File: src/rtl/if_fetch_ctrl_if.sv
// Instruction-memory request/acknowledge bus between the fetch controller
// (master) and the instruction memory (slave).
interface if_fetch_ctrl_if;
   logic        imem_req;
   logic [31:0] imem_addr;
   logic        imem_ack;
   logic [31:0] imem_rdata;

   modport master (
      output imem_req,
      output imem_addr,
      input  imem_ack,
      input  imem_rdata
   );

   modport slave (
      input  imem_req,
      input  imem_addr,
      output imem_ack,
      output imem_rdata
   );
endinterface

File: src/rtl/if_fetch_ctrl.sv
// Instruction-fetch front end: owns the fetch PC, runs the imem req/ack
// handshake, buffers a returned word across IF/ID stalls and discards
// in-flight or buffered fetches on branch/jump redirects.
module if_fetch_ctrl #(
   parameter logic [31:0] RESET_PC = 32'h0000_3000,
   parameter logic [31:0] NOP_INST = 32'h0000_0000
) (
   input  logic               clk,
   input  logic               rst_n,
   input  logic               stall,
   input  logic               redirect_en,
   input  logic [31:0]        redirect_addr,
   if_fetch_ctrl_if.master    imem,
   output logic [31:0]        fetch_inst,
   output logic [31:0]        pc_output,
   output logic [31:0]        npc_output,
   output logic               ifreg_write_en
);

   typedef enum logic [1:0] {IDLE, FETCH, HOLD, DRAIN} state_t;

   state_t      state, state_nxt;
   logic [31:0] fetch_pc, fetch_pc_nxt;
   logic [31:0] hold_inst, hold_inst_nxt;
   logic [31:0] pend_pc, pend_pc_nxt;
   logic [31:0] redirect_pc;
   logic [31:0] seq_pc;
   logic        unused_low;

   // Redirect targets are always word aligned; the low address bits carry no information.
   assign redirect_pc = {redirect_addr[31:2], 2'b00};
   assign unused_low  = ^redirect_addr[1:0];
   assign seq_pc      = fetch_pc + 32'd4;

   // The address stays on fetch_pc in every state, so it is stable for the
   // whole life of a request, including while a redirected fetch drains.
   assign imem.imem_addr = fetch_pc;
   assign pc_output      = fetch_pc;
   assign npc_output     = seq_pc;

   // State and datapath registers.
   // NOTE: sequential state uses non-blocking assignments so every register
   // samples the values computed before the edge, independent of block order.
   always_ff @(posedge clk or negedge rst_n) begin
      if (!rst_n) begin
         state     <= IDLE;
         fetch_pc  <= RESET_PC;
         // NOTE: hold_inst is reset to a known NOP so a stale buffer can never
         // leak onto fetch_inst after reset; it is a single word, not a memory.
         hold_inst <= NOP_INST;
         pend_pc   <= '0;
      end else begin
         state     <= state_nxt;
         fetch_pc  <= fetch_pc_nxt;
         hold_inst <= hold_inst_nxt;
         pend_pc   <= pend_pc_nxt;
      end
   end

   // Next-state and next-datapath decode.
   always_comb begin
      // NOTE: every variable gets a default first so no path infers a latch.
      state_nxt     = state;
      fetch_pc_nxt  = fetch_pc;
      hold_inst_nxt = hold_inst;
      pend_pc_nxt   = pend_pc;
      case (state)
         IDLE: begin
            state_nxt = FETCH;
            if (redirect_en) fetch_pc_nxt = redirect_pc;
         end
         FETCH: begin
            if (imem.imem_ack) begin
               if (redirect_en) begin
                  fetch_pc_nxt = redirect_pc;
               end else if (stall) begin
                  hold_inst_nxt = imem.imem_rdata;
                  state_nxt     = HOLD;
               end else begin
                  fetch_pc_nxt = seq_pc;
               end
            end else if (redirect_en) begin
               pend_pc_nxt = redirect_pc;
               state_nxt   = DRAIN;
            end
         end
         HOLD: begin
            if (redirect_en) begin
               fetch_pc_nxt  = redirect_pc;
               hold_inst_nxt = NOP_INST;
               state_nxt     = FETCH;
            end else if (!stall) begin
               fetch_pc_nxt = seq_pc;
               state_nxt    = FETCH;
            end
         end
         DRAIN: begin
            // The latest redirect wins, even one arriving with the drain ack.
            if (redirect_en) pend_pc_nxt = redirect_pc;
            if (imem.imem_ack) begin
               fetch_pc_nxt = redirect_en ? redirect_pc : pend_pc;
               state_nxt    = FETCH;
            end
         end
         default: state_nxt = IDLE;
      endcase
   end

   // Handshake and IF/ID outputs; delivery is combinational from ack.
   always_comb begin
      imem.imem_req  = 1'b0;
      ifreg_write_en = 1'b0;
      fetch_inst     = NOP_INST;
      case (state)
         FETCH: begin
            imem.imem_req = 1'b1;
            if (imem.imem_ack && !redirect_en && !stall) begin
               ifreg_write_en = 1'b1;
               fetch_inst     = imem.imem_rdata;
            end
         end
         HOLD: begin
            fetch_inst = hold_inst;
            if (!redirect_en && !stall) ifreg_write_en = 1'b1;
         end
         DRAIN:   imem.imem_req = 1'b1;
         default: imem.imem_req = 1'b0;
      endcase
   end

endmodule
File: src/flat_wrapper.sv
// flat-port wrapper written by rule: the top's interface ports become plain ports
module if_fetch_ctrl_flat 
#(
   parameter logic [31:0] RESET_PC = 32'h0000_3000,
   parameter logic [31:0] NOP_INST = 32'h0000_0000
)
  (clk, rst_n, stall, redirect_en, redirect_addr, fetch_inst, pc_output, npc_output, ifreg_write_en, imem_imem_req, imem_imem_addr, imem_imem_ack, imem_imem_rdata);
  if_fetch_ctrl_if imem_i ();
  input  logic clk;
  input  logic rst_n;
  input  logic stall;
  input  logic redirect_en;
  input  logic [31:0] redirect_addr;
  output logic [31:0] fetch_inst;
  output logic [31:0] pc_output;
  output logic [31:0] npc_output;
  output logic ifreg_write_en;
  output wire logic [$bits(imem_i.imem_req)-1:0] imem_imem_req;
  output wire logic [$bits(imem_i.imem_addr)-1:0] imem_imem_addr;
  input wire logic [$bits(imem_i.imem_ack)-1:0] imem_imem_ack;
  input wire logic [$bits(imem_i.imem_rdata)-1:0] imem_imem_rdata;
  assign imem_imem_req = imem_i.imem_req;
  assign imem_imem_addr = imem_i.imem_addr;
  assign imem_i.imem_ack = imem_imem_ack;
  assign imem_i.imem_rdata = imem_imem_rdata;
  if_fetch_ctrl #(.RESET_PC(RESET_PC), .NOP_INST(NOP_INST)) u_core (.clk(clk), .rst_n(rst_n), .stall(stall), .redirect_en(redirect_en), .redirect_addr(redirect_addr), .imem(imem_i), .fetch_inst(fetch_inst), .pc_output(pc_output), .npc_output(npc_output), .ifreg_write_en(ifreg_write_en));
endmodule
File: config.mk
export PLATFORM = ihp-sg13g2
export DESIGN_NAME = if_fetch_ctrl_flat
export DESIGN_NICKNAME = d
export VERILOG_FILES = /design/src/rtl/if_fetch_ctrl_if.sv /design/src/rtl/if_fetch_ctrl.sv /design/src/flat_wrapper.sv
export SDC_FILE = /design/constraint.sdc
export NUM_CORES = 1
export LEC_CHECK = 0
export ABC_AREA = 1
export BUFFER_PORTS_ARGS = -buffer_cell sg13g2_buf_4
export CAP_MARGIN = 20
export CORE_MARGIN = 20
export CORE_UTILIZATION = 48
export DETAILED_ROUTE_END_ITERATION = 8
export HOLD_SLACK_MARGIN = 0.05
export PLACE_DENSITY = 0.83
export SYNTH_ARGS = -nofsm -noshare
export SYNTH_HDL_FRONTEND = slang
export SYNTH_SLANG_ARGS = --single-unit
export TNS_END_PERCENT = 30
File: constraint.sdc
create_clock -name clk -period 1.88 [get_ports clk]
set_clock_uncertainty 0.15 [all_clocks]
set_input_delay 0.094 -clock clk [delete_from_list [all_inputs] [get_ports clk]]
set_output_delay 0.094 -clock clk [all_outputs]
set_load 0.05 [all_outputs]
# After elaboration in Yosys (flattened, before gate mapping)
# Index checks and enable logic that the tools add are counted.
[word_totals] word_cells=60 register_bits=98
[classes] n_reduce_logical=13 muxes=28 add_sub_neg=1 n_eq_ne=14
[op_table] operator="$mux 32" n=12
[op_table] operator="$pmux 32 s2" n=3
[op_table] operator="$pmux 32 s4" n=1
[op_table] operator="$add 32x3->32 const B" n=1
[op_table] operator="$mux 2" n=7
[op_table] operator="$ne 2x2->1 const B" n=7
[op_table] operator="$ne 3x3->1 const B" n=4
[op_table] operator="$reduce_and 5->1" n=2
[op_table] operator="$pmux 2 s4" n=1
[op_table] operator="$eq 2x2->1 const B" n=2
[op_table] operator="$reduce_bool 2->1" n=2
[op_table] operator="$logic_and 1x1->1" n=3
[op_table] operator="$mux 1" n=3
[op_table] operator="$reduce_and 3->1" n=1
[op_table] operator="$eq 2x1->1 const B" n=1
[op_table] operator="$logic_not 1->1" n=2
[op_table] operator="$logic_not 2->1" n=1
[op_table] operator="$pmux 1 s2" n=1
[op_table] operator="$reduce_and 2->1" n=1
[op_table] operator="$reduce_or 2->1" n=1

# Depth between registers and ports, before layout
# Gate-level depths: netlist (run 1).
[depth] word_depth=5 mapped_depth=15 mapped_depth_nobuf=15

# Least setup slack after synthesis (run 1)
# No wires, ideal clock.
[synth_timing] path_kind="reg2reg" from="reg u_core.fetch_pc[2], in the netlist u_core.imem.imem_addr[2]" to="reg u_core.fetch_pc[20], in the netlist u_core.imem.imem_addr[20]" arrival_ns=2.225 setup_slack_ns=-0.624 path_stages_with_launch=16 setup_ns=0.129 path_cell_list="dfrbpq_1 -> nand2_2 -> nor3_2 -> nand4_1 -> nor3_2 -> nand2_1 -> nor2_1 -> nand2_1 -> nor2_1 -> nand2_1 -> nor2_1 -> xnor2_1 -> nand2_1 -> nand2_1 -> nand2_1 -> a22oi_1"
[synth_via] elab_chain_cells=5
[synth_rtl] item="start, declared" line_no="if_fetch_ctrl.sv:23" rtl="logic [31:0] fetch_pc, fetch_pc_nxt;"
[synth_rtl] item="start signal, assigned" line_no="if_fetch_ctrl.sv:54" rtl="fetch_pc <= fetch_pc_nxt;"
[synth_rtl] item="$add 32x3->32 (*)" line_no="if_fetch_ctrl.sv:33" rtl="assign seq_pc = fetch_pc + 32'd4;"
[synth_rtl] item="named net npc_output[20]" line_no="flat_wrapper.sv:16" rtl="output logic [31:0] npc_output;"
[synth_rtl] item="$mux 32 (*)" line_no="if_fetch_ctrl.sv:76, if_fetch_ctrl.sv:92"
[synth_rtl] item="$mux 32 (*)" line_no="if_fetch_ctrl.sv:88" rtl="if (redirect_en) begin"
[synth_rtl] item="$mux 32" line_no="if_fetch_ctrl.sv:73" rtl="if (imem.imem_ack) begin"
[synth_rtl] item="$pmux 32 s4 (*)" line_no="if_fetch_ctrl.sv:67" rtl="case (state)"
# The timed path passes the listed nets; every way through them passes the cells marked *. The select of a mux whose other input is x is not followed.
# A chain may end at the register's enable or synchronous reset.

# Final worst setup path (run 1)
[layout_timing] from="reg u_core.fetch_pc[3], in the netlist u_core.imem.imem_addr[3]" to="out npc_output[20]"
[layout_via] elab_chain_cells=1
[layout_rtl] item="$add 32x3->32" line_no="if_fetch_ctrl.sv:33"
[layout_rtl] item="end, declared" line_no="flat_wrapper.sv:16"
# Every way passes these cells.

==> impl_metrics.json, run 1 <==
{
  "status": "finished, violations left",
  "violations": "max-fanout violations, negative setup slack",
  "metal4_length_um": 1439,
  "coreArea_mm2": 0.02137,
  "seq_area_frac_synth_pct": 44.81,
  "clk_latency_ps": 290,
  "drive_gt1_share_pct": 23.33,
  "antenna_left": 0,
  "drv_slew": 0,
  "cap_violations": 0,
  "diodes": 0,
  "grt_pass1_wl_um": 45860,
  "setup_viol": 30,
  "dr.first_iter.drc_count": 502,
  "clk_pin_slew_ps": 30,
  "initial_core_util_pct": 50.14,
  "grt_max_degree": 17,
  "via_per_inst": 5.846,
  "cts_buffers": 17,
  "routed_wl_um": 29990,
  "cts.sinks": 98,
  "p_per_area_mw_per_mm2": 784.2,
  "firstDrtPassIters": 5,
  "clk_path_buf_depth": 2,
  "cts_max_level": 4,
  "finalCriticalPeriod_ps": 2280,
  "cts_tree": "done",
  "netlist_instances": 804,
  "tapCellCount": 0,
  "die_area_mm2": 0.03588,
  "fillers": 886,
  "critPathLaunchType": "flop",
  "worst_pin_slew_ps": 324.5,
  "boundaryPins": 199,
  "globalplace.congestion": 0.5842,
  "metal3WireLength_um": 12840,
  "drc": 0,
  "r2r_slack_ps": -250,
  "crit_required_ps": 1640,
  "multi_input_area_mm2": 0.004681,
  "min_period_over_period_pct": 121.3,
  "grt.overflow.total": 0,
  "crit_type": "flop to primary output",
  "cts_root_buffer": "buf_8",
  "end_kind": "primary output",
  "synth_seq_cells": 98,
  "crit_chain": "nand2_2 > nor3_2 > nand4_1 > buf_2 > nor3_2 > nand2_1 > nor2_1 > buf_1 > nand2_1 > nor2_1 > nand2_1 > nor2_1 > xnor2_1 > buf_1 > buf_4",
  "ys_warn_count": 1,
  "antenna_found_initial": 0,
  "io_buffers": 196,
  "rsz0062_at_grt": "yes",
  "detail_route.wl_per_cell_um": 25.72,
  "wl_metal2_um": 15710,
  "synth.distinct_cells": 26,
  "arrival_ps": 2040,
  "avgSynthCellArea_um2": 13.33,
  "setup_slack_ps": -399.8,
  "maxSlewHeadroom_pct": 87.06,
  "power_uw": 12710,
  "syn_nets": 873,
  "nets": 1222,
  "grt.total_usage_pct": 10.92,
  "critPathMaxStageDelay_ps": 190,
  "num_vias": 6817,
  "clock.fmax_mhz": 438.6,
  "drv_fanout": 1,
  "cp_max_fo": 4,
  "netlist_area_mm2": 0.01072,
  "synthToLayoutAreaGrowth_pct": 51.27,
  "peakVddDrop_v": 0.01405,
  "hold_violations": 0,
  "hpwl_um": 21730,
  "die_h_um": 189.4,
  "leakagePower_uw": 0.4828,
  "die_w_um": 189.4,
  "rows": 38,
  "hp-class": "flop to flop",
  "preCtsSetupSlack_ps": -168.9,
  "register_area_mm2": 0.004808,
  "setup-tns-final_ps": -6408,
  "first_global_vias": 6774,
  "slowest_stage": "dfrbpq_2"
}
[placed cells by master (no fill, tap or decap), drive strengths merged]
cell type / n
nand4: 7
xor2: 1
and2: 3
nor2: 20
dfrbpq: 98
dlygate4sd3: 67
a22oi: 42
nor3: 8
nand2: 158
xnor2: 18
a221oi: 16
nor2b: 2
o21ai: 132
buf: 368
a21oi: 23
inv: 127
nand3: 75
and3: 1
[cell usage after synthesis]
library cell  number  area share [%]
nand2_1          153              10
o21ai_1          132              11
inv_1            109             5.5
dfrbpq_1          98              45
buf_1             81             5.5
nand3_1           75             6.4
a22oi_1           42             4.3
a21oi_1           22             1.9
nor2_1            19             1.3
xnor2_1           18             2.4
a221oi_1          16             2.2
nand4_1            7            0.71
nand2_2            5            0.51
nor3_1             4            0.34
nor3_2             4            0.61
and2_1             3            0.25
inv_2              3            0.20
buf_2              2            0.17
buf_4              2            0.27
buf_8              2            0.44
nor2b_1            2            0.17
a21oi_2            1            0.14
and3_1             1            0.12
inv_4              1            0.10
nor2_2             1            0.10
xor2_1             1            0.14
[final cells by class]
class	count	share of cell area, %
Timing Repair Buffer	417	32.44
Multi-Input combinational cell	506	28.88
Inverter	113	3.884
Sequential cell	98	29.66
Clock inverter	14	0.4701
Clock buffer	18	4.668
[sequential cells by signal, indices dropped and copies added (netlist names)]
register and cells:
u_core.state 2, u_core.imem.imem_addr 32, u_core.hold_inst 32, u_core.pend_pc 32
[worst max-delay path, delay by kind of cell (launching register included)]
| kind | cells | cell delay, ps |
|---|---|---|
| flops | 1 | 190 |
| buf+inv | 4 | 430 |
| xor+xnor | 1 | 130 |
| simple gates | 10 | 990 |
[final timing paths]
kind	depth (start not counted)	from	end
setup / recovery	15	u_core.imem.imem_addr[3]	npc_output[20]
hold / removal	2	u_core.pend_pc[1]	u_core.pend_pc[1]
setup reg to reg	17	u_core.imem.imem_addr[3]	u_core.imem.imem_addr[27]
hold reg to reg	2	u_core.pend_pc[1]	u_core.pend_pc[1]
max in group asynchronous	4	rst_n	u_core.imem.imem_addr[13]
min in group asynchronous	2	rst_n	u_core.imem.imem_addr[1]
[what timing repair did]
item,in CTS,in global routing
setup endpoints to repair,46,57
hold endpoints to repair,108,0
setup buffers,25,9
hold buffers,67,0
pin swaps,9,10
gates resized for setup,21,23
[metrics by stage]
| step | hold slack (ps) | std cells | area [µm²] | utilization, % |
|---|---|---|---|---|
| CTS | 121.8 | 1164 | 16110 | 75.36 |
| finish | 122.0 | 1166 | 16210 | 75.84 |
| global placement | 106.5 | 1041 | 13870 | 64.87 |
| floorplan | 41.01 | 804 | 10740 | - |
| detailed placement | 113.7 | 1041 | 13870 | 64.87 |
| global route | 147.3 | 1166 | 16210 | 75.84 |
[layer usage]
layer	share of wire [%]	track usage (%)
Metal2	52	28.19
Metal3	43	16.52
Metal4	4.8	0.3470
Metal5	0	0
[where the power goes]
part           switching, µW  internal [µW]
Sequential               316           4150
Combinational           4070           2230
Clock                    640           1300
[logic make-up (layout without fill, tap and decap cells)]
group           Yosys count  in the layout  synth area share, %
compound gates          213            213                19.60
buf+inv                 200            562                12.21
flops                    98             98                44.81
simple gates            274            274                20.81
xor+xnor                 19             19                2.574
No activity file was read; power rests on OpenSTA's default activity.
==> inputs of run 2 (changes only) <==
--- a/config.mk
+++ b/config.mk
@@ -5,14 +5,13 @@
 export SDC_FILE = /design/constraint.sdc
 export NUM_CORES = 1
 export LEC_CHECK = 0
-export ABC_AREA = 1
 export BUFFER_PORTS_ARGS = -buffer_cell sg13g2_buf_4
 export CAP_MARGIN = 20
 export CORE_MARGIN = 20
 export CORE_UTILIZATION = 48
 export DETAILED_ROUTE_END_ITERATION = 8
 export HOLD_SLACK_MARGIN = 0.05
-export PLACE_DENSITY = 0.83
+export PLACE_DENSITY = 0.74
 export SYNTH_ARGS = -nofsm -noshare
 export SYNTH_HDL_FRONTEND = slang
 export SYNTH_SLANG_ARGS = --single-unit
==> run 2 against run 1 <==
Compared with the run above: the run ends with max-fanout violations unresolved; wire length increased by 0.80%; global-route usage decreased by 0.098 points; final cell count decreased by 8.1%; synthesized cell count decreased by 9.5%; total power decreased by 34%; design area decreased by 0.54%; maximum frequency increased by 27%; clock power about the same.
==> impl_metrics.json, run 2 <==
{
  "synthMuxAreaShare_pct": 7.037,
  "finalCriticalPeriod_ps": 1798,
  "drive_gt1_share_pct": 25.00,
  "clk_path_buf_depth": 2,
  "use_metal4_pct": 0.6308,
  "grt_pass1_wl_um": 45680,
  "rsz0062_at_grt": "yes",
  "diodes": 0,
  "die_area_mm2": 0.03618,
  "firstDrtPassIters": 5,
  "arrival_ps": 1550,
  "first_global_vias": 6561,
  "fillers": 952,
  "detail_route.wl_per_cell_um": 28.20,
  "coreArea_mm2": 0.02208,
  "synth_commonest_cells": "dfrbpq_1, inv_1, o21ai_1",
  "status": "finished, violations left",
  "cts_max_level": 4,
  "grt.overflow.total": 0,
  "clock.fmax_mhz": 556.1,
  "crit_required_ps": 1640,
  "leakagePower_uw": 0.5285,
  "crit_type": "flop to primary output",
  "min_period_over_period_pct": 95.66,
  "seqPwrFrac_pct": 44.6,
  "ys_warn_count": 1,
  "avgSynthCellArea_um2": 14.88,
  "min_to": "u_core.imem.imem_addr[21]",
  "die_w_um": 190.2,
  "grt_max_degree": 17,
  "cts_root_buffer": "buf_8",
  "routed_wl_um": 30230,
  "synthSimpleGateAreaFrac_pct": 16.00,
  "mostFrequentLayoutCell": "buf_4",
  "num_vias": 6596,
  "r2r-end": "u_core.imem.imem_addr[27]",
  "globalplace.congestion": 0.5933,
  "synth.distinct_cells": 31,
  "rows": 39,
  "boundaryPins": 199,
  "netlist_top_cells_area": "dfrbpq_1, mux2_1, o21ai_1",
  "worst_pin_slew_ps": 411.0,
  "cp_max_fo": 7,
  "die_h_um": 190.2,
  "register_area_mm2": 0.004823,
  "dr.first_iter.drc_count": 310,
  "p_sw_uw": 2516,
  "multi_input_area_mm2": 0.004826,
  "metal2_usage_pct": 28.18,
  "hold_violations": 0,
  "netlist_area_mm2": 0.01083,
  "synth_comb_area_leader": "compound AO/OA/AOI/OAI gates",
  "peakVddDrop_v": 0.005933,
  "maxSlewHeadroom_pct": 83.61,
  "end_kind": "primary output",
  "nets": 1129,
  "synth.most_common_cell": "dfrbpq_1",
  "synth-compound-area-share_pct": 17.17,
  "initial_core_util_pct": 49.06,
  "tapCellCount": 0,
  "via_per_inst": 6.153,
  "clk_pin_slew_ps": 30,
  "hp-start": "redirect_en",
  "synthToLayoutAreaGrowth_pct": 48.84,
  "synthFlopType": "dfrbpq_1",
  "most-common-layout-cells": "buf_4, buf_1, inv_1, dfrbpq_1, o21ai_1",
  "r2r-start": "u_core.imem.imem_addr[22]",
  "reg2reg_depth": 8,
  "synth_seq_cells": 98,
  "yosys.area.top_type": "dfrbpq_1",
  "antenna_left": 0,
  "combPwrFrac_pct": 32.0,
  "setup-tns-final_ps": 0,
  "netSwitchingFraction_pct": 30.22,
  "dp.cells": 937,
  "cts_buffers": 17,
  "fin_cells": 1072,
  "grt.total_usage_pct": 10.82,
  "p_per_area_mw_per_mm2": 516.5,
  "drv_fanout": 1,
  "hp-class": "input port to flop",
  "drc": 0,
  "critPathLaunchType": "flop",
  "hold_path_depth": 5,
  "grt-busiest-layer": "Metal2",
  "clockPowerShare_pct": 23.4,
  "violations": "max-fanout violations",
  "yosysTopAreaCellShare_pct": 44.33,
  "netlist_instances": 728,
  "syn_nets": 797,
  "cts.sinks": 98,
  "clk_latency_ps": 300,
  "cap_violations": 0,
  "seq_area_frac_synth_pct": 44.33,
  "antenna_found_initial": 0,
  "drv_slew": 0,
  "synthXorXnorAreaFrac_pct": 4.021,
  "io_buffers": 196,
  "hpwl_um": 22690,
  "cts_tree": "done",
  "r2r_slack_ps": 190,
  "grt_use_metal3_pct": 15.98,
  "setup_viol": 0,
  "internal_power_uw": 5810
}
run 2: routing by layer:
layer / vias to the layer above / routed length (µm)
Metal2: 3071 / 15780
Metal4: 0 / 1833
Metal3: 300 / 12610
Metal1: 3225 / -
Metal5: - / 0
run 2: per-stage QoR:
stage	setup slack, ps	util [%]	hold WS (ps)	area [µm²]	total power, µW
floorplan	-31.39	-	37.50	10840	5238
global placement	289.2	62.51	110.5	13800	6148
detailed placement	179.4	62.51	111.7	13800	6200
CTS	-18.21	71.49	87.35	15780	8248
global route	-77.05	73.03	116.6	16120	8616
finish	81.63	73.03	109.1	16120	8327
run 2: kinds of logic (layout without fill, tap and decap cells):
| family | after synthesis | after routing |
|---|---|---|
| xor gates and xnor gates | 30 | 30 |
| AOI/OAI and AO/OA | 181 | 181 |
| and+or+nand+nor | 193 | 193 |
| DFF | 98 | 98 |
| muxes | 42 | 42 |
| buffers and inverters | 184 | 528 |
run 2: repair_timing:
action / CTS / global route
resized for setup: 8 / 31
setup buffers: 4 / 32
setup endpoints to repair: 24 / 46
endpoints found under the hold margin: 106 / 0
pin swaps: 4 / 10
hold buffers: 68 / 0
run 2: how the worst max path moves through the flow:
stage | start | endpoint | slack [ps] | cells past startpoint
after floorplan | u_core.imem.imem_addr[3] | u_core.imem.imem_addr[24] | -30 | 8
after global placement | u_core.state[1] | u_core.hold_inst[22] | 290 | 7
after detailed placement | u_core.state[1] | u_core.hold_inst[21] | 180 | 7
after CTS | u_core.imem.imem_addr[5] | npc_output[15] | -20 | 8
after global routing | u_core.imem.imem_addr[4] | npc_output[22] | -80 | 6
final | u_core.imem.imem_addr[6] | npc_output[22] | 80 | 6
run 2: area by class of cell:
cell class                      count  share of cell area [%]
Clock buffer                       17                   4.648
Multi-Input combinational cell    446                   29.93
Timing Repair Buffer              405                   31.93
Sequential cell                    98                   29.91
Inverter                           92                   3.106
Clock inverter                     14                  0.4727
run 2: worst max-delay path, stage by stage (launching register included):
cell	delay (ps)
dfrbpq_2	210
nand4_1	160
or2_2	240
nor4_1	180
buf_2	140
xor2_1	150
buf_4	170
run 2: power groups by stage:
stage	sequential [µW]	clock [µW]	combinational (µW)
finish	3720	1950	2670
global route	3760	2040	2820
CTS	3710	1960	2580
detailed placement	3730	0	2470
global placement	3720	0	2430
floorplan	3870	0	1370
